===== src/rtl/wb_pkg.sv =====
// Shared types and encodings for the writeback stage.
package wb_pkg;

  // Storage widths of a buffered entry (largest supported XLEN / RA_W).
  localparam int unsigned WB_DATA_MAX = 64;
  localparam int unsigned WB_RD_MAX   = 8;

  // Result source select.
  typedef enum logic [1:0] {
    WB_MEM = 2'b00,
    WB_ALU = 2'b01,
    WB_PC4 = 2'b10,
    WB_RSV = 2'b11
  } wbsel_e;

  // Load funct3 codes.
  typedef enum logic [2:0] {
    F3_LB  = 3'b000,
    F3_LH  = 3'b001,
    F3_LW  = 3'b010,
    F3_LD  = 3'b011,
    F3_LBU = 3'b100,
    F3_LHU = 3'b101,
    F3_LWU = 3'b110
  } load_f3_e;

  // One buffered writeback entry; narrower configurations use the low bits.
  typedef struct packed {
    logic [WB_RD_MAX-1:0]   rd;
    logic                   we;
    logic [WB_DATA_MAX-1:0] data;
    logic                   err;
  } wb_entry_t;

endpackage


===== src/rtl/wb_load_align.sv =====
// Load lane extraction with sign/zero extension (purely combinational).
module wb_load_align
  import wb_pkg::*;
#(
  parameter  int unsigned XLEN  = 32,
  localparam int unsigned ALO_W = $clog2(XLEN / 8)
) (
  input  logic [XLEN-1:0]  mem_i,
  input  logic [2:0]       funct3_i,
  input  logic [ALO_W-1:0] lane_i,
  output logic [XLEN-1:0]  data_c,
  output logic             misalign_c
);

  logic [ALO_W-1:0] lane_h;
  logic [ALO_W-1:0] lane_w;
  logic [XLEN-1:0]  byte_sh;
  logic [XLEN-1:0]  half_sh;
  logic [XLEN-1:0]  word_sh;

  // Align the addressed byte/half/word to bit 0, then extend by funct3.
  always_comb begin
    lane_h     = lane_i & ~ALO_W'(1);
    lane_w     = lane_i & ~ALO_W'(3);
    byte_sh    = mem_i >> {lane_i, 3'b000};
    half_sh    = mem_i >> {lane_h, 3'b000};
    word_sh    = mem_i >> {lane_w, 3'b000};
    data_c     = mem_i;
    misalign_c = 1'b0;
    case (funct3_i)
      F3_LB:  data_c = XLEN'($signed(byte_sh[7:0]));
      F3_LBU: data_c = XLEN'(byte_sh[7:0]);
      F3_LH: begin
        data_c     = XLEN'($signed(half_sh[15:0]));
        misalign_c = lane_i[0];
      end
      F3_LHU: begin
        data_c     = XLEN'(half_sh[15:0]);
        misalign_c = lane_i[0];
      end
      F3_LW:  data_c = XLEN'($signed(word_sh[31:0]));
      // LWU only differs from LW on RV64.
      F3_LWU: data_c = (XLEN == 64) ? XLEN'(word_sh[31:0]) : XLEN'($signed(word_sh[31:0]));
      default: data_c = mem_i;
    endcase
  end

endmodule


===== src/rtl/wb_stage.sv =====
// Writeback stage: result select, load alignment and a 2-entry skid buffer.
// Optional retire counter port enabled by defining WB_RETIRE_CNT_EN.
module wb_stage
  import wb_pkg::*;
#(
  parameter  int unsigned XLEN  = 32,
  parameter  int unsigned RA_W  = 5,
  localparam int unsigned ALO_W = $clog2(XLEN / 8)
) (
  input  logic             clk,
  input  logic             rst,
  input  logic             flush,
  input  logic             in_valid,
  output logic             in_ready,
  input  logic [1:0]       in_wbsel,
  input  logic [XLEN-1:0]  in_pc,
  input  logic [XLEN-1:0]  in_alu,
  input  logic [XLEN-1:0]  in_mem,
  input  logic [2:0]       in_funct3,
  input  logic [ALO_W-1:0] in_addr_lo,
  input  logic [RA_W-1:0]  in_rd,
  input  logic             in_rf_we,
  output logic             out_valid,
  input  logic             out_ready,
  output logic [RA_W-1:0]  out_rd,
  output logic             out_we,
  output logic [XLEN-1:0]  out_data,
  output logic             out_err
`ifdef WB_RETIRE_CNT_EN
  ,
  output logic [63:0]      retire_cnt
`endif
);

  logic [XLEN-1:0] ld_data_c;
  logic            ld_misalign_c;
  logic [XLEN-1:0] res_c;
  logic            err_c;
  logic            we_c;
  wb_entry_t       in_entry_c;

  wb_entry_t main_q, main_d;
  wb_entry_t skid_q, skid_d;
  logic      main_v_q, main_v_d;
  logic      skid_v_q, skid_v_d;
  logic      in_ready_q, in_ready_d;
  logic      push_c;
  logic      pop_c;

  wb_load_align #(.XLEN(XLEN)) u_align (
    .mem_i      (in_mem),
    .funct3_i   (in_funct3),
    .lane_i     (in_addr_lo),
    .data_c     (ld_data_c),
    .misalign_c (ld_misalign_c)
  );

  // Result select and write-enable qualification for the incoming entry.
  always_comb begin
    res_c = '0;
    err_c = 1'b0;
    case (in_wbsel)
      WB_MEM: begin
        res_c = ld_data_c;
        err_c = ld_misalign_c;
      end
      WB_ALU: res_c = in_alu;
      WB_PC4: res_c = in_pc + XLEN'(4);
      default: begin
        res_c = '0;
        err_c = 1'b1;
      end
    endcase
    we_c            = in_rf_we && (in_rd != '0) && (in_wbsel != WB_RSV);
    in_entry_c.rd   = WB_RD_MAX'(in_rd);
    in_entry_c.we   = we_c;
    in_entry_c.data = WB_DATA_MAX'(res_c);
    in_entry_c.err  = err_c;
  end

  // Skid buffer next state: main feeds the outputs, skid catches one stalled push.
  always_comb begin
    main_d   = main_q;
    skid_d   = skid_q;
    main_v_d = main_v_q;
    skid_v_d = skid_v_q;
    push_c   = in_valid && in_ready_q;
    pop_c    = main_v_q && out_ready;
    if (flush) begin
      main_v_d = 1'b0;
      skid_v_d = 1'b0;
    end else if (!main_v_q || pop_c) begin
      if (skid_v_q) begin
        main_d   = skid_q;
        main_v_d = 1'b1;
        skid_v_d = 1'b0;
      end else if (push_c) begin
        main_d   = in_entry_c;
        main_v_d = 1'b1;
      end else begin
        main_v_d = 1'b0;
      end
    end else if (push_c) begin
      skid_d   = in_entry_c;
      skid_v_d = 1'b1;
    end
    // Keep the write enable low whenever main holds nothing.
    if (!main_v_d) begin
      main_d.we = 1'b0;
    end
    in_ready_d = !skid_v_d;
  end

  // Buffer state registers with synchronous active-low reset.
  always_ff @(posedge clk) begin
    if (!rst) begin
      main_q     <= '0;
      skid_q     <= '0;
      main_v_q   <= 1'b0;
      skid_v_q   <= 1'b0;
      in_ready_q <= 1'b1;
    end else begin
      main_q     <= main_d;
      skid_q     <= skid_d;
      main_v_q   <= main_v_d;
      skid_v_q   <= skid_v_d;
      in_ready_q <= in_ready_d;
    end
  end

  assign in_ready  = in_ready_q;
  assign out_valid = main_v_q;
  assign out_rd    = RA_W'(main_q.rd);
  assign out_we    = main_q.we;
  assign out_data  = XLEN'(main_q.data);
  assign out_err   = main_q.err;

`ifdef WB_RETIRE_CNT_EN
  logic [63:0] retire_cnt_q, retire_cnt_d;

  // Saturating count of delivered entries; only reset clears it.
  always_comb begin
    retire_cnt_d = retire_cnt_q;
    if (pop_c && (retire_cnt_q != '1)) begin
      retire_cnt_d = retire_cnt_q + 64'd1;
    end
  end

  // Retire counter register.
  always_ff @(posedge clk) begin
    if (!rst) begin
      retire_cnt_q <= '0;
    end else begin
      retire_cnt_q <= retire_cnt_d;
    end
  end

  assign retire_cnt = retire_cnt_q;
`endif

endmodule


===== config.mk =====
export PLATFORM = asap7
export DESIGN_NAME = wb_stage
export DESIGN_NICKNAME = d
export VERILOG_FILES = /design/src/rtl/wb_pkg.sv /design/src/rtl/wb_load_align.sv /design/src/rtl/wb_stage.sv
export SDC_FILE = /design/constraint.sdc
export NUM_CORES = 1
export LEC_CHECK = 0
export BUFFER_PORTS_ARGS = -buffer_cell BUFx2_ASAP7_75t_R
export CORE_UTILIZATION = 50
export CORNER = TC
export DETAILED_ROUTE_END_ITERATION = 8
export MAX_ROUTING_LAYER = M5
export PLACE_DENSITY = 0.79
export SETUP_SLACK_MARGIN = 20.0
export SKIP_CTS_REPAIR_TIMING = 1
export SLEW_MARGIN = 20
export SYNTH_ARGS = -nofsm -noshare
export SYNTH_HDL_FRONTEND = slang
export SYNTH_SLANG_ARGS = --single-unit

===== constraint.sdc =====
# times in ps, capacitances in fF
create_clock -name clk -period 255 [get_ports clk]
set_input_delay 0 -clock clk [delete_from_list [all_inputs] [get_ports clk]]
set_output_delay 0 -clock clk [all_outputs]
set_load 5 [all_outputs]

==> results.txt, run 1 <==
----------------------------------------------------
[Synthesis]
  Syn Std Cell Area ... 79.9 µm²
  Count of synthesis-stage warnings from yosys ... 1
  Mapped Nets ... 774
  Mapped Avg Cell Area ... 0.121 µm²
  Number of distinct library cells after synthesis ... 40
  FFs w/ async S/R, synth ... 0%
  Sequential fraction of the synthesis area ... 29.6%
  Prevailing post-synth register cell ... DFFHQNx1_ASAP7_75t_R
  FF+latch count, synth ... 81
  Cells after synthesis ... 660

[Place]
  Placed wire-length estimate after detailed placement ... 1600 µm
  GPL Wtd Cong ... 0.606
  Total of buffers placed on input and output ports ... 154
  Area after detailed placement ... 94.5 µm²
  Number of cells after detailed placement ... 899

[Clocking]
  Sinks on the clock net ... 81
  TritonCTS buffer count ... 9
  Max H-tree Level ... 3
  Clock transition at path regs ... 27 ps
  CTS tree ... done
  Clock network latency to the later pin of the worst-skew pair ... 65 ps
  Root Buffer ... BUFx4_ASAP7_75t_R
  Clock buffer depth ... 2

[STA]
  Remaining max-slew budget at the tightest pin ... 74.9%
  Hold Slack ... 2.37 ps
  Unrepaired setup endpoints after global routing ... yes
  Part of the cycle the worst path needs ... 99.5%
  Number of setup violations in the final report ... 0
  Clock skew after layout ... 4.56 ps
  Final period demand of the worst path ... 254 ps
  Max-slew violation total from the final report ... 0
  Fmax achieved ... 3940 MHz
  Least-Margin Pin Slew ... 80.4 ps
  Hold Vio Cnt, Final ... 0

[Floorplan]
  Core region area ... 156 µm²
  Num ports ... 155
  Total number of placement rows ... 46
  Initial Util ... 51.1%
  Die Ht ... 14.6 µm
  Chip width ... 14.6 µm
  Floorplan die area ... 214 µm²

[Finish]
  Sequential cell area ... 23.6 µm²
  Filler cell count in the final layout ... 810
  Area of combinational cells with multiple inputs ... 50.2 µm²
  Ant diodes ... 0
  Most used cells in the layout excluding fill and tap cells ... BUFx2_ASAP7_75t_R, DFFHQNx1_ASAP7_75t_R, AO21x1_ASAP7_75t_R
  Post-layout instance count excluding filler cells ... 962
  Fin area ... 101 µm²
  Leading cell type in the layout, fill and taps excluded ... BUFx2_ASAP7_75t_R
  Final layout net count ... 979
  Layout overhead on the synthesized area ... 26.1%
  Share of final-layout standard cells stronger than drive strength 1 ... 48.3%

[Worst setup path]
  Kind of start point of the critical path ... flip-flop
  Crit path capture type ... flip-flop
  Cell Chain, Critical Path ... INVx2 -> NAND2x1 -> AOI21x1 -> OA21x2 -> BUFx6f -> OAI21x1 -> OA211x2 -> AO21x2
  Setup slack on the worst flop-to-flop path ... 1 ps
  Crit Path Max Fanout ... 19
  Kind of cell adding the most delay to the critical path ... compound AO/OA/AOI/OAI gates
  Required time worst endpoint ... 318 ps
  Critical path data arrival time ... 317 ps
  Crit Path Class ... flip-flop to flip-flop
  Buffering stage count on the worst path with inverters included ... 2
  Cell type of the slowest stage on the worst timing path ... DFFHQNx1_ASAP7_75t_R
  Critical Path Max Stage Delay ... 56 ps

[Power]
  Worst vdd ir ... 2.96 mV
  P_leak ... 0.0925 µW
  Areal power density over the cells ... 9140 nW/µm²

[Min path]
  Class of the tightest hold or removal check ... primary input to flip-flop

[Drt]
  Pre-Repair DR Iteration Count ... 6
  Vias after detailed routing ... 7,232
  Final ANT Viol Nets ... 0
  Sum of M3 wire segment lengths after detailed routing ... 997 µm
  DRT M2 WL ... 774 µm
  DR WL/cell ... 2.18 µm
  DRC violations left ... 0
  Overall routed net length ... 2100 µm
  Detail-routed via count per cell ... 7.52
  WL M4 ... 256 µm
  DRT iter0 DRCs ... 279

[Global routing]
  Wire length of the first global-routing pass ... 3150 µm
  Total grt overflow ... 0
  GRT Util Overall ... 14.8%
  Number of global-route vias before repair ... 6,510
  Largest net degree at the start of global routing ... 65

[Outcome]
  Result of the run ... finished clean

[Run]
  Max_cap viols ... 0

----------------------------------------------------
-- metrics by stage --
step           total power, µW  setup TNS, ps  setup slack (ps)  utilization (%)
2_1_floorplan              574              0              7.88                -
3_3_place_gp               648          -37.1             -6.52             60.5
3_5_place_dp               650          -75.0             -11.6             60.5
4_1_cts                    908         -0.731            -0.731             61.8
5_1_grt                    945          -8.24             -2.60             64.5
6_report                   922              0              1.16             64.5
-- area by class of cell --
| cell class | count | share of cell area, % |
|---|---|---|
| multi-input cells | 466 | 49.8 |
| flip-flops and latches | 81 | 23.4 |
| repair buffers | 244 | 19.3 |
| inverters | 63 | 2.76 |
| well taps | 92 | 2.66 |
| clock buffers | 12 | 1.66 |
| clock inverters | 4 | 0.362 |
-- routing by layer --
layer,track usage [%],part of all wire [%],vias to the layer above
M1,-,-,2784
M2,27.6,37,3793
M3,21.8,47,584
M4,2.81,12,71
M5,3.26,3.3,0
M6,-,0,0
M7,-,0,-
-- path summary, 6_finish.rpt --
kind | start | endpoint | depth (start not counted)
max | in_ready | out_data[28] | 8
min reg2reg | out_rd[2] | out_rd[2] | 1
min | in_pc[25] | out_data[25] | 5
max reg2reg | in_ready | out_data[28] | 8
-- state kept, by name (all words and copies together), names as in the netlist --
register and cells:
in_ready 1, skid_q 39, out_rd 5, out_we 1, out_err 1, out_data 32, out_valid 1, skid_v_q 1
-- cells by family after synthesis --
| kind of cell | after synthesis | share of synthesized area (%) |
|---|---|---|
| AO/OA/AOI/OAI | 237 | 32.6 |
| AND/OR/NAND/NOR | 204 | 24.5 |
| flip-flops | 81 | 29.6 |
| XOR/XNOR | 24 | 4.94 |
| buffers and inverters | 114 | 8.41 |
-- Yosys cell counts (2+ instances only) --
library cell,count,area [µm²]
XOR2x2_ASAP7_75t_R,13,2.08
DFFHQNx1_ASAP7_75t_R,81,23.6
XNOR2x2_ASAP7_75t_R,4,0.642
NOR2x1_ASAP7_75t_R,7,0.612
OAI21x1_ASAP7_75t_R,9,1.05
OR2x2_ASAP7_75t_R,7,0.612
AO221x1_ASAP7_75t_R,6,0.875
AND3x2_ASAP7_75t_R,4,0.408
AO222x2_ASAP7_75t_R,6,1.05
AO21x1_ASAP7_75t_R,76,6.65
AND5x2_ASAP7_75t_R,5,1.46
AND3x1_ASAP7_75t_R,29,2.54
OR4x1_ASAP7_75t_R,17,1.74
AND4x2_ASAP7_75t_R,3,0.350
OA211x2_ASAP7_75t_R,57,6.65
AND2x2_ASAP7_75t_R,18,1.57
BUFx3_ASAP7_75t_R,4,0.350
XNOR2x1_ASAP7_75t_R,2,0.350
BUFx2_ASAP7_75t_R,43,3.13
AO22x1_ASAP7_75t_R,14,1.84
AND4x1_ASAP7_75t_R,8,0.816
XOR2x1_ASAP7_75t_R,5,0.875
AOI211x1_ASAP7_75t_R,6,1.05
OA21x2_ASAP7_75t_R,33,3.37
NAND2x1_ASAP7_75t_R,73,6.39
AO32x1_ASAP7_75t_R,12,1.40
INVx1_ASAP7_75t_R,63,2.76
OR3x1_ASAP7_75t_R,29,2.54
AOI21x1_ASAP7_75t_R,15,1.75
-- tightest hold or removal path, cell delays in order --
cell                delay [ps]
BUFx2_ASAP7_75t_R           13
BUFx2_ASAP7_75t_R           21
XOR2x1_ASAP7_75t_R          10
AO21x1_ASAP7_75t_R          21
AO21x1_ASAP7_75t_R          20
-- power by group --
group	internal, µW	switching [µW]	total (µW)
registers	392	8.14	400
logic	124	126	250
clock network	134	137	271
total	651	271	922
No activity file was read; power rests on OpenSTA's default activity.
==> inputs of run 2 (changes only) <==
Settings changed: CORE_UTILIZATION 50 to 55, PLACE_DENSITY 0.79 to 0.83.
Clock period 255 ps to 260 ps, I/O delays scaled along.
==> run 2 against run 1 <==
  * Routed wire length is 1.1% higher
  * Power grew 0.70%
  * Worst hold slack worse by 0.24 ps
  * Sequential share of layout area about the same
  * Sequential power is 2% lower
  * Register-to-register slack improved by 8 ps
  * Non-clock buffer count down 2
  * Final cell count fell by 0.52%
==> results.txt, run 2 (synthesis results as in run 1) <==
----------------------------------------------------
[Place]
  Total of buffers placed on input and output ports ... 154 (unchanged)
  Number of cells after detailed placement ... 891 (-0.89%)
  Placed wire-length estimate after detailed placement ... 1570 µm (-1.6%)
  GPL Wtd Cong ... 0.618 (+2.0%)
  Area after detailed placement ... 93.9 µm² (-0.62%)

[Finish]
  Leading cell type in the layout, fill and taps excluded ... BUFx2_ASAP7_75t_R
  Register bank with the most flops ... skid_q
  Ant diodes ... 0 (unchanged)
  Final layout net count ... 978 (-0.10%)
  Flip-flop count of the largest register after layout ... 39 (unchanged)
  Share of final-layout standard cells stronger than drive strength 1 ... 48.0% (-0.29 points)
  Post-layout instance count excluding filler cells ... 957 (-0.52%)
  Most used cells in the layout excluding fill and tap cells ... BUFx2_ASAP7_75t_R, DFFHQNx1_ASAP7_75t_R, AO21x1_ASAP7_75t_R
  Filler cell count in the final layout ... 678 (-16%)
  Fin area ... 101 µm² (-0.19%)
  Layout overhead on the synthesized area ... 25.8%

[Global routing]
  Largest net degree at the start of global routing ... 65 (unchanged)
  Routing usage on M4 ... 2.55% (-0.26 points)
  M3 track demand over resource ... 23.4% (+1.6 points)
  Most Crowded Layer GR ... M2
  GRT Util Overall ... 16.0% (+1.2 points)
  M2 track demand over resource in global routing ... 29.8% (+2.2 points)
  Total grt overflow ... 0 (unchanged)
  Wire length of the first global-routing pass ... 3150 µm (unchanged)
  Number of global-route vias before repair ... 6,566 (+0.86%)

[STA]
  Fin Setup TNS ... 0 ps (unchanged)
  Fmax achieved ... 3980 MHz (+1.1%)
  Final period demand of the worst path ... 251 ps (-2.69 ps)
  Max-slew violation total from the final report ... 0 (unchanged)
  Number of setup violations in the final report ... 0 (unchanged)
  Hold Vio Cnt, Final ... 0 (unchanged)
  Hold Slack ... 2.14 ps (-0.236 ps)
  Part of the cycle the worst path needs ... 96.6% (-3.0 points)
  Unrepaired setup endpoints after global routing ... yes
  Remaining max-slew budget at the tightest pin ... 69.4% (-5.5 points)
  Least-Margin Pin Slew ... 97.9 ps (+17.5 ps)
  Clock skew after layout ... 3.95 ps (-0.617 ps)

[Drt]
  Final ANT Viol Nets ... 0 (unchanged)
  Detail-routed via count per cell ... 7.62 (+1.3%)
  Overall routed net length ... 2120 µm (+1.1%)
  DR WL/cell ... 2.22 µm (+1.6%)
  DRT iter0 DRCs ... 265 (-5.0%)
  Vias after detailed routing ... 7,291 (+0.82%)
  Pre-Repair DR Iteration Count ... 5 (-1)
  DRC violations left ... 0 (unchanged)

[Worst setup path]
  Critical path data arrival time ... 313 ps (-4 ps)
  Kind of cell adding the most delay to the critical path ... compound AO/OA/AOI/OAI gates
  Kind of start point of the critical path ... flip-flop
  Crit Path Class ... flip-flop to flip-flop
  Cell Chain, Critical Path ... INVx2 -> NAND2x2 -> AOI21x1 -> OA21x2 -> BUFx6f -> OAI21x1 -> OA211x2 -> AO21x2
  Crit path capture type ... flip-flop
  Buffering stage count on the worst path with inverters included ... 2 (unchanged)
  Required time worst endpoint ... 322 ps (+4 ps)
  Crit Path Max Fanout ... 10 (-9)
  Critical Path Max Stage Delay ... 57 ps (about the same)
  Cell type of the slowest stage on the worst timing path ... DFFHQNx1_ASAP7_75t_R

[Power]
  Areal power density over the cells ... 9230 nW/µm² (+0.89%)
  P_leak ... 0.0923 µW (-0.13%)
  Worst vdd ir ... 4.45 mV (+50%)

[Floorplan]
  Num ports ... 155 (unchanged)
  Chip width ... 14.1 µm (-4.0%)
  Die Ht ... 14.1 µm (-4.0%)
  Floorplan die area ... 198 µm² (-7.9%)
  Total number of placement rows ... 44 (-4.3%)
  Core region area ... 142 µm² (-8.9%)
  Initial Util ... 56.1% (+5.0 points)

[Min path]
  Class of the tightest hold or removal check ... primary input to flip-flop

[Clocking]
  Max H-tree Level ... 3 (unchanged)
  Clock buffer depth ... 2 (unchanged)
  Clock network latency to the later pin of the worst-skew pair ... 64 ps (about the same)
  TritonCTS buffer count ... 9 (unchanged)
  CTS tree ... done
  Root Buffer ... BUFx4_ASAP7_75t_R
  Sinks on the clock net ... 81 (unchanged)
  Clock transition at path regs ... 26 ps (-2 ps)

[Run]
  Max_cap viols ... 0 (unchanged)

[Outcome]
  Result of the run ... finished clean

----------------------------------------------------
-- run 2: cell types whose count changed in the layout (fill, tap and decap cells not counted), sizes merged --
cell,previous run,this run
INV,67,65
OA21,33,34
-- run 2: stage by stage --
step / power [µW] / setup slack (ps) / util [%]
floorplan: 563 / 12.9 / -
global placement: 635 / -3.34 / 65.9
detailed placement: 637 / -9.56 / 65.9
CTS: 910 / 6.04 / 67.5
global route: 947 / 2.06 / 70.6
finish: 928 / 8.85 / 70.6
-- run 2: path summary, 6_finish.rpt --
check                 start      endpoint  slack (ps)  depth (start not counted)
setup reg to reg   in_ready  out_data[28]           9                          8
hold / removal    in_pc[29]  out_data[29]           2                          5
setup / recovery   in_ready  out_data[28]           9                          8
hold reg to reg   out_rd[2]     out_rd[2]          58                          1
-- run 2: cell type report --
class                   instances  area [µm²]  area share, %
multi-input cells             467        50.1           49.8
flip-flops and latches         81        23.6           23.5
repair buffers                242        19.3           19.1
inverters                      63        2.77           2.75
well taps                      88        2.57           2.55
clock buffers                  14        2.10           2.09
clock inverters                 2       0.146          0.145
-- run 2: layer usage --
layer  share of wire (%)  routed length, µm
M2                    35                753
M3                    47                995
M4                    13                278
M5                   4.4                 94
M6                     0                  0
M7                     0                  0
-- run 2: worst min-delay path, delay by kind of cell --
kind            cells  cell delay (ps)
compound gates      2               40
xor+xnor            1                9
buf+inv             2               33
-- run 2: where the power goes --
| part | switching, µW | internal, µW | total (µW) | leakage, µW |
|---|---|---|---|---|
| logic | 124 | 122 | 246 | 0.0714 |
| registers | 7.87 | 385 | 393 | 0.0179 |
| clock network | 130 | 159 | 289 | 0.00300 |
| total | 262 | 666 | 928 | 0.0923 |
